--- config.mk ---
export PLATFORM = ihp-sg13g2
export DESIGN_NAME = uart_tx_fifo_drain_flat
export DESIGN_NICKNAME = d
export VERILOG_FILES = /design/src/rtl/uart_tx_fifo_drain_if.sv /design/src/rtl/uart_tx_fifo_drain.sv /design/src/flat_wrapper.sv
export SDC_FILE = /design/constraint.sdc
export NUM_CORES = 1
export LEC_CHECK = 0
export ABC_AREA = 1
export BUFFER_PORTS_ARGS = -buffer_cell sg13g2_buf_2
export CAP_MARGIN = 20
export CORE_MARGIN = 20
export CORE_UTILIZATION = 62
export CTS_BUF_LIST = sg13g2_buf_4 sg13g2_buf_8 sg13g2_buf_16
export DETAILED_ROUTE_END_ITERATION = 10
export PLACE_DENSITY = 0.86
export SYNTH_ARGS = -nofsm -noshare
export SYNTH_HDL_FRONTEND = slang
export SYNTH_SLANG_ARGS = --single-unit
--- constraint.sdc ---
create_clock -name clk -period 2.1 [get_ports clk]
set_input_delay 0 -clock clk [delete_from_list [all_inputs] [get_ports clk]]
set_output_delay 0 -clock clk [all_outputs]
set_load 0.005 [all_outputs]
--- src/rtl/uart_tx_fifo_drain_if.sv ---
`default_nettype none
// ============================================================================
// Module   : uart_tx_fifo_drain_if
// Purpose  : Read-side handshake between the TX buffer FIFO and the UART
//            transmit drain.
// Signals  : fifo_empty   - FIFO empty flag (FIFO -> drain)
//            fifo_rd_data - read data, valid the cycle after a pop
//            fifo_rd_en   - one-cycle pop strobe (drain -> FIFO)
// Modports : master - the drain (issues pops)
//            slave  - the FIFO read port
// Revision : 1.0 - initial release
// ============================================================================
interface uart_tx_fifo_drain_if #(
  parameter int DATA_WIDTH = 8
);

  logic                  fifo_empty;
  logic [DATA_WIDTH-1:0] fifo_rd_data;
  logic                  fifo_rd_en;

  modport master (
    input  fifo_empty,
    input  fifo_rd_data,
    output fifo_rd_en
  );

  modport slave (
    output fifo_empty,
    output fifo_rd_data,
    input  fifo_rd_en
  );

endinterface
`default_nettype wire

--- src/rtl/uart_tx_fifo_drain.sv ---
`default_nettype none
// ============================================================================
// Module   : uart_tx_fifo_drain
// Purpose  : Transmit end of the UART datapath. Pops bytes from the TX FIFO
//            and serialises each one as a UART frame: start bit, DATA_WIDTH
//            data bits LSB-first, optional parity bit, STOP_BITS stop bits.
// Ports    : clk     - system clock, rising edge
//            rst     - asynchronous, active-high reset
//            enable  - 1 = fetching new bytes from the FIFO is allowed
//            fifo    - FIFO read handshake (master modport)
//            tx      - serial line, idles high, registered
//            busy    - high while a frame is being fetched or sent
//            tx_done - one-cycle pulse in the first idle cycle after a frame
// Notes    : CLKS_PER_BIT must be >= 2; STOP_BITS must be 1 or 2.
// Revision : 1.0 - initial release
// ============================================================================
module uart_tx_fifo_drain #(
  parameter int DATA_WIDTH   = 8,
  parameter int CLKS_PER_BIT = 868,
  parameter int PARITY_EN    = 0,
  parameter int PARITY_ODD   = 0,
  parameter int STOP_BITS    = 1
) (
  input  wire                         clk,
  input  wire                         rst,
  input  wire                         enable,
  uart_tx_fifo_drain_if.master        fifo,
  output logic                        tx,
  output logic                        busy,
  output logic                        tx_done
);

  localparam int                 c_cnt_w     = $clog2(CLKS_PER_BIT);
  localparam int                 c_idx_w     = (DATA_WIDTH > 1) ? $clog2(DATA_WIDTH) : 1;
  localparam logic [c_cnt_w-1:0] c_bit_last  = c_cnt_w'(CLKS_PER_BIT - 1);
  localparam logic [c_idx_w-1:0] c_idx_last  = c_idx_w'(DATA_WIDTH - 1);
  localparam logic               c_stop_last = (STOP_BITS > 1);
  localparam logic               c_par_on    = (PARITY_EN != 0);
  localparam logic               c_par_odd   = (PARITY_ODD != 0);

  typedef enum logic [2:0] {
    S_IDLE   = 3'd0,
    S_FETCH  = 3'd1,
    S_START  = 3'd2,
    S_DATA   = 3'd3,
    S_PARITY = 3'd4,
    S_STOP   = 3'd5
  } state_t;

  state_t                  r_state;
  logic [DATA_WIDTH-1:0]   r_shift;
  logic                    r_parity;
  logic [c_cnt_w-1:0]      r_baud;
  logic [c_idx_w-1:0]      r_bit_idx;
  logic                    r_stop_idx;

  logic                    w_pop;
  logic                    w_bit_end;
  logic [DATA_WIDTH-1:0]   w_shift_nxt;

  // Pop is combinational so the FIFO sees it in the same IDLE cycle the
  // decision is made; reset gates it so no pop can leak out during rst.
  assign w_pop       = (r_state == S_IDLE) && enable && !fifo.fifo_empty && !rst;
  assign fifo.fifo_rd_en = w_pop;

  assign w_bit_end   = (r_baud == c_bit_last);
  assign w_shift_nxt = r_shift >> 1;
  assign busy        = (r_state != S_IDLE);

  // tx is loaded one cycle ahead of each bit so that the registered line
  // changes exactly on the bit boundary; the baud counter restarts at every
  // boundary, so bit periods never accumulate drift across a frame.
  always_ff @(posedge clk or posedge rst) begin
    if (rst) begin
      r_state    <= S_IDLE;
      r_shift    <= '0;
      r_parity   <= 1'b0;
      r_baud     <= '0;
      r_bit_idx  <= '0;
      r_stop_idx <= 1'b0;
      tx         <= 1'b1;
      tx_done    <= 1'b0;
    end else begin
      tx_done <= 1'b0;
      case (r_state)
        S_IDLE: begin
          tx <= 1'b1;
          if (w_pop) begin
            r_state <= S_FETCH;
          end
        end

        // Read data is valid now, one cycle after the pop strobe.
        S_FETCH: begin
          r_shift    <= fifo.fifo_rd_data;
          r_parity   <= c_par_on ? ((^fifo.fifo_rd_data) ^ c_par_odd) : 1'b0;
          r_baud     <= '0;
          r_bit_idx  <= '0;
          r_stop_idx <= 1'b0;
          tx         <= 1'b0;
          r_state    <= S_START;
        end

        S_START: begin
          if (w_bit_end) begin
            r_baud  <= '0;
            tx      <= r_shift[0];
            r_state <= S_DATA;
          end else begin
            r_baud <= r_baud + c_cnt_w'(1);
          end
        end

        S_DATA: begin
          if (w_bit_end) begin
            r_baud <= '0;
            if (r_bit_idx == c_idx_last) begin
              if (c_par_on) begin
                tx      <= r_parity;
                r_state <= S_PARITY;
              end else begin
                tx      <= 1'b1;
                r_state <= S_STOP;
              end
            end else begin
              r_bit_idx <= r_bit_idx + c_idx_w'(1);
              r_shift   <= w_shift_nxt;
              tx        <= w_shift_nxt[0];
            end
          end else begin
            r_baud <= r_baud + c_cnt_w'(1);
          end
        end

        S_PARITY: begin
          if (w_bit_end) begin
            r_baud  <= '0;
            tx      <= 1'b1;
            r_state <= S_STOP;
          end else begin
            r_baud <= r_baud + c_cnt_w'(1);
          end
        end

        S_STOP: begin
          tx <= 1'b1;
          if (w_bit_end) begin
            r_baud <= '0;
            if (r_stop_idx == c_stop_last) begin
              tx_done <= 1'b1;
              r_state <= S_IDLE;
            end else begin
              r_stop_idx <= 1'b1;
            end
          end else begin
            r_baud <= r_baud + c_cnt_w'(1);
          end
        end

        default: begin
          tx      <= 1'b1;
          r_state <= S_IDLE;
        end
      endcase
    end
  end

endmodule
`default_nettype wire

--- src/flat_wrapper.sv ---
// flat-port wrapper written by rule: the top's interface ports become plain ports
module uart_tx_fifo_drain_flat 
#(
  parameter int DATA_WIDTH   = 8,
  parameter int CLKS_PER_BIT = 868,
  parameter int PARITY_EN    = 0,
  parameter int PARITY_ODD   = 0,
  parameter int STOP_BITS    = 1
)
  (clk, rst, enable, tx, busy, tx_done, fifo_fifo_empty, fifo_fifo_rd_data, fifo_fifo_rd_en);
  uart_tx_fifo_drain_if #(.DATA_WIDTH(DATA_WIDTH)) fifo_i ();
  input  wire clk;
  input  wire rst;
  input  wire enable;
  output logic tx;
  output logic busy;
  output logic tx_done;
  input wire logic [$bits(fifo_i.fifo_empty)-1:0] fifo_fifo_empty;
  input wire logic [$bits(fifo_i.fifo_rd_data)-1:0] fifo_fifo_rd_data;
  output wire logic [$bits(fifo_i.fifo_rd_en)-1:0] fifo_fifo_rd_en;
  assign fifo_i.fifo_empty = fifo_fifo_empty;
  assign fifo_i.fifo_rd_data = fifo_fifo_rd_data;
  assign fifo_fifo_rd_en = fifo_i.fifo_rd_en;
  uart_tx_fifo_drain #(.DATA_WIDTH(DATA_WIDTH), .CLKS_PER_BIT(CLKS_PER_BIT), .PARITY_EN(PARITY_EN), .PARITY_ODD(PARITY_ODD), .STOP_BITS(STOP_BITS)) u_core (.clk(clk), .rst(rst), .enable(enable), .fifo(fifo_i), .tx(tx), .busy(busy), .tx_done(tx_done));
endmodule
==> metrics.csv, run 1 <==
metric,value,unit
GR Overflow Total,0,
Yosys Warn Count,1,
routed vias/inst,6.10,
I/O Pins,16,
post-synthesis sequential area ratio,0.514,
number of slew-limit violations in the final report,0,
dpl cell area,0.00273,mm^2
global-route wire length before repair,7230,um
HPWL after detailed placement,3610,um
run status,"complete, no violations",
MaxCap Viol Count,0,
power density normalized to cell area,588,mW/mm^2
Startpoint Class,flip-flop,
count of unique library cells instantiated by Yosys,20,
clock tree root buffer cell,sg13g2_buf_4,
Buffers on Ports,15,
cell taking the most area after synthesis,sg13g2_dfrbpq_1,
initial antenna violation count,0,
clock slew at reported path FFs,0.05,ns
count of antenna diodes in the layout,0,
maximum number of pins on one net before global-route repair,9,
worst slew slack as a fraction of its limit,0.898,
maximum frequency from static timing analysis,752,MHz
largest fanout of any net on the critical path,8,
critical path arrival,1.39,ns
H-Tree Depth,2,
static leakage power,78.4,nW
worst IR drop on VDD,0.00461,V
CTS buffer count,5,
final RePlAce weighted congestion,0.486,
summed negative setup slack over all endpoints,0,ns
number of max-fanout violations in the final report,0,
"commonest non-fill, non-tap cells in the layout","46 x sg13g2_nand2_1, 27 x sg13g2_dfrbpq_1, 20 x sg13g2_inv_1",
cell types occupying the most area after synthesis,"sg13g2_dfrbpq_1 51%, sg13g2_nand2_1 13%, sg13g2_o21ai_1 6.4%",
cell area after synthesis,0.00257,mm^2
"most common cell after layout, fill and taps aside",sg13g2_nand2_1,
overall die width,104,um
share of layout cells above drive strength 1,0.134,
number of tap cells inserted,0,
portion of the clock cycle consumed by the worst path in the final layout,0.634,
layout-stage area growth over the synthesis result,10.0,%
number of global-route vias before repair,1234,
number of cells produced by synthesis,181,
initial core utilization,0.666,
endpoints failing setup,0,
CTS tree,built,
transition time at the pin with the least slew margin,0.256,ns
Worst Clk Skew,0.00505,ns
DRT Wirelength,4390,um
"non-filler cells, final",209,
Placement Rows,16,
final critical delay including setup and external delays,1.33,ns
Core Box Area,0.00386,mm^2
Overall Global Routing Usage,0.0609,
number of DRC markers in iteration 0,69,
hold crit path type,input port to flip-flop,
clock latency on the worst-skew pair,0.20,ns
number of nets in the final layout,222,
total die area,0.0109,mm^2
number of register bits inferred by synthesis,27,
top-area cell type share of the netlist area,0.514,
count of buffers added by post-CTS timing repair for setup,0,
Die Height,104,um
unrepaired setup endpoints after global routing,false,
kind of critical path,flip-flop to flip-flop,
remaining antenna violation count,0,
Mapped Avg Cell Area,14.2,um^2
kind of end point of the critical path,flip-flop,
design area,0.00283,mm^2
total number of vias,1274,
maximum count of clock buffers along a single path,2,
Final Hold Vio Count,0,
count of placed standard cells including taps,202,
drt first pass iters,4,
average wire per standard cell,21.0,um
DRC violation count after routing,0,
count of clock tree sinks,27,
net count after synthesis,193,
critical path required time,2.16,ns
## worst max-delay path, cell delays in order (launching register included)
cell,delay (ns)
sg13g2_dfrbpq_1,0.23
sg13g2_nand2_1,0.11
sg13g2_nor3_1,0.17
sg13g2_nand2_1,0.09
sg13g2_nor2_2,0.10
sg13g2_nor2_2,0.09
sg13g2_buf_1,0.14
sg13g2_buf_1,0.15
sg13g2_o21ai_1,0.13
## per-stage QoR
stage | hold WS, ns | worst slack, ns | utilization | power, mW
after detailed placement | 0.214 | 0.760 | 0.708 | 1.47
after CTS | 0.0145 | 0.772 | 0.733 | 1.66
after floorplan | 0.0800 | 0.979 | - | 1.34
after global routing | 0.0252 | 0.620 | 0.733 | 1.76
final | 0.0219 | 0.769 | 0.733 | 1.66
after global placement | 0.187 | 0.904 | 0.708 | 1.43
## where the power goes
| group | switching [mW] | total (mW) | internal [mW] |
|---|---|---|---|
| clock | 0.105 | 0.195 | 0.0895 |
| combinational | 0.313 | 0.503 | 0.190 |
| sequential | 0.0660 | 0.965 | 0.899 |
| total | 0.485 | 1.66 | 1.18 |
## routing by layer
layer	up-vias	global-route usage	routed length [um]
Metal1	659	-	-
Metal2	570	0.168	2350
Metal3	45	0.0817	1700
Metal4	0	0.00634	335
Metal5	-	0	0
## cell families (layout without fill, tap and decap cells)
family                 Yosys count  count (layout)  share of synthesized area
AO/OA/AOI/OAI                   31              31                      0.110
AND/OR/NAND/NOR                100             100                      0.318
buffers and inverters           23              51                     0.0579
flip-flops                      27              27                      0.514
## registers in the layout (all words and copies together) (netlist names)
register           flops
u_core.r_shift         8
u_core.r_stop_idx      1
u_core.tx_done         1
u_core.r_bit_idx       3
u_core.tx              1
u_core.r_state         3
u_core.r_baud         10
## Yosys cell counts
master and n:
sg13g2_nand2_2 2, sg13g2_nand2_1 46, sg13g2_buf_8 1, sg13g2_a21oi_1 12, sg13g2_nand3b_1 1, sg13g2_buf_1 2
sg13g2_inv_2 1, sg13g2_nor2_1 15, sg13g2_nor3_1 6, sg13g2_nor2_2 4, sg13g2_nand3_1 11, sg13g2_nor2b_2 1
sg13g2_inv_1 19, sg13g2_dfrbpq_1 27, sg13g2_o21ai_1 18, sg13g2_nand2b_1 10, sg13g2_nand4_1 1, sg13g2_a22oi_1 1
sg13g2_or2_1 1, sg13g2_nor2b_1 2
## worst paths after layout
kind / start / slack [ns] / cells after the start / endpoint
setup / recovery: u_core.r_baud[0] / 0.77 / 8 / u_core.r_shift[6]
hold / removal: fifo_fifo_rd_data[0] / 0.02 / 3 / u_core.r_shift[0]
setup reg to reg: u_core.r_baud[0] / 0.77 / 8 / u_core.r_shift[6]
hold reg to reg: u_core.r_stop_idx / 0.29 / 2 / u_core.r_stop_idx
max in group asynchronous: rst / 1.47 / 4 / u_core.r_baud[0]
min in group asynchronous: rst / 0.13 / 2 / u_core.r_shift[6]
## final cells by class
cell class / count / area [um^2]
clock inverters: 1 / 5.44
fillers: 188 / 1030
inverters: 20 / 111
clock buffers: 5 / 72.6
multi-input cells: 131 / 1100
repair buffers: 25 / 218
flip-flops and latches: 27 / 1320
## timing repair
action	CTS	global route
resized for setup	0	0
hold buffers	1	0
endpoints found under the hold margin	1	0
Note: power is estimated with default switching activity, not from simulation.
==> run 2: changes to the inputs <==
--- a/config.mk
+++ b/config.mk
@@ -9,10 +9,10 @@
 export BUFFER_PORTS_ARGS = -buffer_cell sg13g2_buf_2
 export CAP_MARGIN = 20
 export CORE_MARGIN = 20
-export CORE_UTILIZATION = 62
+export CORE_UTILIZATION = 57
 export CTS_BUF_LIST = sg13g2_buf_4 sg13g2_buf_8 sg13g2_buf_16
 export DETAILED_ROUTE_END_ITERATION = 10
-export PLACE_DENSITY = 0.86
+export PLACE_DENSITY = 0.8
 export SYNTH_ARGS = -nofsm -noshare
 export SYNTH_HDL_FRONTEND = slang
 export SYNTH_SLANG_ARGS = --single-unit
==> constraint.sdc (replaced) <==
create_clock -name clk -period 1.3 [get_ports clk]
set_input_delay 0 -clock clk [delete_from_list [all_inputs] [get_ports clk]]
set_output_delay 0 -clock clk [all_outputs]
set_load 0.005 [all_outputs]
==> metrics.csv, run 2 (same netlist as run 1, synthesis figures left out) <==
metric,value,unit,change
cell family with most CP delay,simple AND/OR/NAND/NOR gates,,
number of tap cells inserted,0,,unchanged
"reg-to-reg slack, setup",0.14,ns,-0.63 ns
max incr delay on CP,0.23,ns,about the same
Overall Global Routing Usage,0.0531,,-0.00777
average wire per standard cell,18.7,um,-11%
endpoints failing setup,0,,unchanged
Bufs and invs on worst path,1,,-1
area used by multi-input combinational logic,0.00110,mm^2,unchanged
Metal3 routing resource usage after global routing,0.0797,,-0.00203
HPWL after detailed placement,3330,um,-8.0%
"most common cell after layout, fill and taps aside",sg13g2_nand2_1,,
final RePlAce weighted congestion,0.490,,+0.82%
maximum count of clock buffers along a single path,2,,unchanged
worst-case reg-to-reg path depth,8,,unchanged
clock slew at reported path FFs,0.05,ns,about the same
maximum frequency from static timing analysis,864,MHz,+15%
hold crit path type,input port to flip-flop,,
maximum number of pins on one net before global-route repair,9,,unchanged
Final Hold Vio Count,0,,unchanged
final critical delay including setup and external delays,1.16,ns,-0.173 ns
drt first pass iters,4,,unchanged
hold path startpoint,fifo_fifo_rd_data[5],,
worst IR drop on VDD,0.00662,V,+44%
Die Height,107,um,+2.6%
total die area,0.0115,mm^2,+5.4%
number of global-route vias before repair,1231,,-0.24%
number of DRC markers in iteration 0,76,,+10%
DRC violation count after routing,0,,unchanged
max reg flops,10,,unchanged
CTS tree,built,,
number of nets in the final layout,228,,+2.7%
most flop-heavy register,u_core.r_baud,,
kind of end point of the critical path,flip-flop,,
most used routing layer,Metal2,,
Worst Clk Skew,0.00799,ns,+0.00294 ns
H-Tree Depth,2,,unchanged
Core Box Area,0.00429,mm^2,+11%
hold path cells,3,,unchanged
remaining antenna violation count,0,,unchanged
critical path required time,1.37,ns,-0.79 ns
filler cell count,228,,+21%
worst slew slack as a fraction of its limit,0.902,,+0.00427
unrepaired setup endpoints after global routing,false,,
DRT Wirelength,4010,um,-8.5%
count of buffers added by post-CTS timing repair for setup,0,,unchanged
biggest registers after layout,"u_core.r_baud (10), u_core.r_shift (8)",,
number of max-fanout violations in the final report,0,,unchanged
MaxCap Viol Count,0,,unchanged
"commonest non-fill, non-tap cells in the layout","46 x sg13g2_nand2_1, 27 x sg13g2_dfrbpq_1, 20 x sg13g2_inv_1",,
initial core utilization,0.600,,-0.0662
critical path arrival,1.23,ns,-0.16 ns
transition time at the pin with the least slew margin,0.246,ns,-0.0107 ns
register area,0.00132,mm^2,unchanged
reg-to-reg critical path endpoint,u_core.r_baud[8],,
static leakage power,100,nW,+28%
count of clock tree sinks,27,,unchanged
portion of the clock cycle consumed by the worst path in the final layout,0.890,,+0.257
design area,0.00287,mm^2,+1.5%
grt Metal2 use,0.141,,-0.0278
CP cell instances,nand2_1 > nor3_1 > nand2_1 > inv_1 > nand2_1 > nor2_1 > nor2_1 > nor2_1,,
Placement Rows,17,,+1
cell type of the slowest stage on the worst timing path,sg13g2_dfrbpq_1,,
layout-stage area growth over the synthesis result,11.7,%,
Hold Worst Slack,0.0367,ns,+0.0147 ns
run status,"complete, no violations",,
Startpoint Class,flip-flop,,
CTS buffer count,5,,unchanged
Buffers on Ports,15,,unchanged
overall die width,107,um,+2.6%
total number of vias,1220,,-4.2%
clock latency on the worst-skew pair,0.19,ns,about the same
global-route Metal4 utilization,0,,-0.00634
share of layout cells above drive strength 1,0.130,,-0.00374
clock tree root buffer cell,sg13g2_buf_4,,
hold path endpoint,u_core.r_shift[5],,
GR Overflow Total,0,,unchanged
count of antenna diodes in the layout,0,,unchanged
global-route wire length before repair,6780,um,-6.3%
summed negative setup slack over all endpoints,0,ns,unchanged
initial antenna violation count,0,,unchanged
largest fanout of any net on the critical path,5,,-3
start of the worst register-to-register path,u_core.r_baud[0],,
number of slew-limit violations in the final report,0,,unchanged
final total power,2.67,mW,+61%
kind of critical path,flip-flop to flip-flop,,
dpl cell area,0.00278,mm^2,+1.6%
power density normalized to cell area,931,mW/mm^2,+58%
routed vias/inst,5.67,,-6.9%
I/O Pins,16,,unchanged
run 2: cell types whose count changed in the layout (fill, tap and decap cells not counted), sizes merged:
cell | previous run | this run
buf | 29 | 35
run 2: metrics by stage:
stage / setup WS (ns) / util / instances
after global placement: 0.207 / 0.648 / 208
after CTS: 0.151 / 0.670 / 215
after detailed placement: 0.148 / 0.648 / 208
after floorplan: 0.179 / - / 181
final: 0.143 / 0.670 / 215
after global routing: 0.0242 / 0.670 / 215
run 2: power breakdown:
| group | total (mW) | internal, mW | switching [mW] |
|---|---|---|---|
| clock | 0.307 | 0.144 | 0.162 |
| sequential | 1.55 | 1.45 | 0.100 |
| combinational | 0.816 | 0.335 | 0.481 |
run 2: worst max-delay path by stage:
| stage | startpoint | to | slack [ns] | cells after the start |
|---|---|---|---|---|
| 2_1_floorplan | rst | u_core.r_state[2] | 0.18 | 8 |
| 3_3_place_gp | u_core.r_state[2] | u_core.r_shift[3] | 0.21 | 8 |
| 3_5_place_dp | u_core.r_state[2] | u_core.r_shift[3] | 0.15 | 8 |
| 4_1_cts | u_core.r_state[2] | u_core.r_shift[3] | 0.15 | 8 |
| 5_1_grt | u_core.r_state[0] | u_core.r_baud[2] | 0.02 | 8 |
| 6_report | u_core.r_baud[0] | u_core.r_baud[8] | 0.14 | 8 |
run 2: cell type report:
cell class,count,share of cell area
inverters,20,0.0385
repair buffers,31,0.0910
multi-input cells,131,0.383
clock buffers,5,0.0253
clock inverters,1,0.00190
flip-flops and latches,27,0.461
run 2: repair_timing:
item | CTS | global route
hold endpoints to repair | 1 | 0
gates resized for setup | 0 | 0
hold buffers | 1 | 0
run 2: layer usage:
layer / wire length (um) / share of wire / vias up
Metal5: 0 / 0 / -
Metal4: 87 / 0.022 / 0
Metal3: 1590 / 0.40 / 25
Metal2: 2330 / 0.58 / 524
Metal1: - / - / 671
run 2: worst reg2reg max path, delay by kind of cell, from the launching register on:
kind | cells | stage delay [ns]
buf+inv | 1 | 0.06
flops | 1 | 0.23
simple gates | 7 | 0.76
==> run 3: changes to the inputs <==
--- a/config.mk
+++ b/config.mk
@@ -9,10 +9,10 @@
 export BUFFER_PORTS_ARGS = -buffer_cell sg13g2_buf_2
 export CAP_MARGIN = 20
 export CORE_MARGIN = 20
-export CORE_UTILIZATION = 57
-export CTS_BUF_LIST = sg13g2_buf_4 sg13g2_buf_8 sg13g2_buf_16
+export CORE_UTILIZATION = 59
+export CTS_BUF_LIST = sg13g2_buf_4
 export DETAILED_ROUTE_END_ITERATION = 10
-export PLACE_DENSITY = 0.8
+export PLACE_DENSITY = 0.82
 export SYNTH_ARGS = -nofsm -noshare
 export SYNTH_HDL_FRONTEND = slang
 export SYNTH_SLANG_ARGS = --single-unit
==> metrics.csv, run 3 (same netlist as run 1, synthesis figures left out) <==
metric,value,unit,change
cell-internal power,1.91,mW,-0.89%
Placement Rows,16,,-1
cell depth of the worst setup path,8,,unchanged
number of tap cells inserted,0,,unchanged
clock network fraction of total power,0.115,,about the same
final RePlAce weighted congestion,0.468,,-4.6%
design area,0.00284,mm^2,-1.0%
global-route wire length before repair,6390,um,-5.7%
min setup slack post-route,0.153,ns,+0.0105 ns
run status,"complete, no violations",,
Die Height,106,um,-1.1%
routed vias/inst,5.54,,-2.4%
"non-filler cells, final",211,,-1.9%
filler cell count,191,,-16%
MaxCap Viol Count,0,,unchanged
cell type of the slowest stage on the worst timing path,sg13g2_dfrbpq_1,,
cell family with most CP delay,buffers and inverters,,
switching share of power,0.278,,about the same
Final Hold Vio Count,0,,unchanged
remaining antenna violation count,0,,unchanged
largest fanout of any net on the critical path,8,,+3
drt first pass iters,4,,unchanged
Worst Clk Skew,0.00420,ns,-0.00379 ns
share of layout cells above drive strength 1,0.133,,+0.00247
DRC violation count after routing,0,,unchanged
HPWL after detailed placement,3110,um,-6.4%
kind of end point of the critical path,flip-flop,,
count of antenna diodes in the layout,0,,unchanged
Hold Worst Slack,0.0177,ns,-0.0190 ns
DRT Wirelength,3900,um,-2.8%
count of placed standard cells including taps,204,,-1.9%
hold path cells,3,,unchanged
maximum frequency from static timing analysis,872,MHz,+0.92%
number of nets in the final layout,224,,-1.8%
endpoints failing setup,0,,unchanged
Metal3 routing resource usage after global routing,0.0836,,+0.00392
hold crit path type,input port to flip-flop,,
summed negative setup slack over all endpoints,0,ns,unchanged
power density normalized to cell area,932,mW/mm^2,about the same
transition time at the pin with the least slew margin,0.235,ns,-0.0106 ns
final total power,2.65,mW,-0.92%
biggest registers after layout,"u_core.r_baud (10), u_core.r_shift (8)",,
register area,0.00132,mm^2,unchanged
max incr delay on CP,0.24,ns,about the same
global-route Metal4 utilization,0,,unchanged
worst-case reg-to-reg path depth,8,,unchanged
static leakage power,84.6,nW,-16%
portion of the clock cycle consumed by the worst path in the final layout,0.882,,-0.00810
critical path required time,1.37,ns,about the same
unrepaired setup endpoints after global routing,false,,
number of max-fanout violations in the final report,0,,unchanged
Bufs and invs on worst path,3,,+2
initial antenna violation count,0,,unchanged
area used by multi-input combinational logic,0.00110,mm^2,unchanged
most flop-heavy register,u_core.r_baud,,
clock tree root buffer cell,sg13g2_buf_4,,
dpl cell area,0.00275,mm^2,-1.0%
Psw,0.736,mW,-0.99%
maximum count of clock buffers along a single path,2,,unchanged
initial core utilization,0.646,,+0.0468
most used routing layer,Metal2,,
number of global-route vias before repair,1160,,-5.8%
overall die width,106,um,-1.1%
CP cell instances,inv_2 > nand2_2 > nor2b_2 > buf_1 > buf_1 > nand2b_1 > o21ai_1 > o21ai_1,,
total number of vias,1169,,-4.2%
worst IR drop on VDD,0.0159,V,+140%
number of slew-limit violations in the final report,0,,unchanged
final core occ,0.715,,+0.0450
part of the power in registers,0.587,,+0.007
I/O Pins,16,,unchanged
clock latency on the worst-skew pair,0.19,ns,about the same
total die area,0.0112,mm^2,-2.1%
Worst Setup Slack post-DPL,0.155,ns,+0.00728 ns
average wire per standard cell,18.5,um,-0.92%
final critical delay including setup and external delays,1.15,ns,-0.0105 ns
Core Box Area,0.00398,mm^2,-7.2%
GR Overflow Total,0,,unchanged
number of DRC markers in iteration 0,40,,-47%
kind of critical path,flip-flop to flip-flop,,
H-Tree Depth,2,,unchanged
maximum number of pins on one net before global-route repair,9,,unchanged
Gate power share,0.297,,-0.008
"most common cell after layout, fill and taps aside",sg13g2_nand2_1,,
max reg flops,10,,unchanged
critical path arrival,1.22,ns,about the same
Overall Global Routing Usage,0.0526,,-0.000553
clock slew at reported path FFs,0.04,ns,about the same
grt Metal2 use,0.133,,-0.00755
worst slew slack as a fraction of its limit,0.906,,+0.00424
Buffers on Ports,15,,unchanged
count of clock tree sinks,27,,unchanged
count of buffers added by post-CTS timing repair for setup,0,,unchanged
layout-stage area growth over the synthesis result,10.6,%,
"commonest non-fill, non-tap cells in the layout","46 x sg13g2_nand2_1, 27 x sg13g2_dfrbpq_1, 20 x sg13g2_inv_1",,
Startpoint Class,flip-flop,,
CTS tree,built,,
CTS buffer count,5,,unchanged
run 3: timing repair:
item | CTS | global route
endpoints found under the hold margin | 1 | 0
gates resized for setup | 0 | 0
hold buffers | 1 | 0
run 3: final timing paths:
kind,from,slack (ns),endpoint
max,u_core.r_state[2],0.15,u_core.r_shift[1]
min,fifo_fifo_rd_data[0],0.02,u_core.r_shift[0]
max reg2reg,u_core.r_state[2],0.15,u_core.r_shift[1]
min reg2reg,u_core.r_stop_idx,0.29,u_core.r_stop_idx
max in group asynchronous,rst,0.77,u_core.r_baud[6]
min in group asynchronous,rst,0.23,u_core.r_bit_idx[1]
run 3: power by group through the flow:
stage,Combinational (mW),Clock (mW),Sequential [mW]
finish,0.788,0.306,1.56
global route,0.898,0.349,1.57
CTS,0.790,0.314,1.55
detailed placement,0.776,0,1.57
global placement,0.756,0,1.56
floorplan,0.627,0,1.54
run 3: cell type report:
cell class              count  area share
clock inverters             1     0.00191
inverters                  20      0.0389
flip-flops and latches     27       0.465
multi-input cells         131       0.387
clock buffers               5      0.0255
repair buffers             27      0.0817
run 3: routing by layer:
metal	routed length, um	part of all wire	up-vias
Metal5	0	0	-
Metal4	70	0.018	0
Metal3	1710	0.44	8
Metal2	2120	0.54	496
Metal1	-	-	665
run 3: worst min-delay path: stages:
cell	delay (ns)
sg13g2_buf_2	0.06
sg13g2_a21oi_1	0.07
sg13g2_o21ai_1	0.05
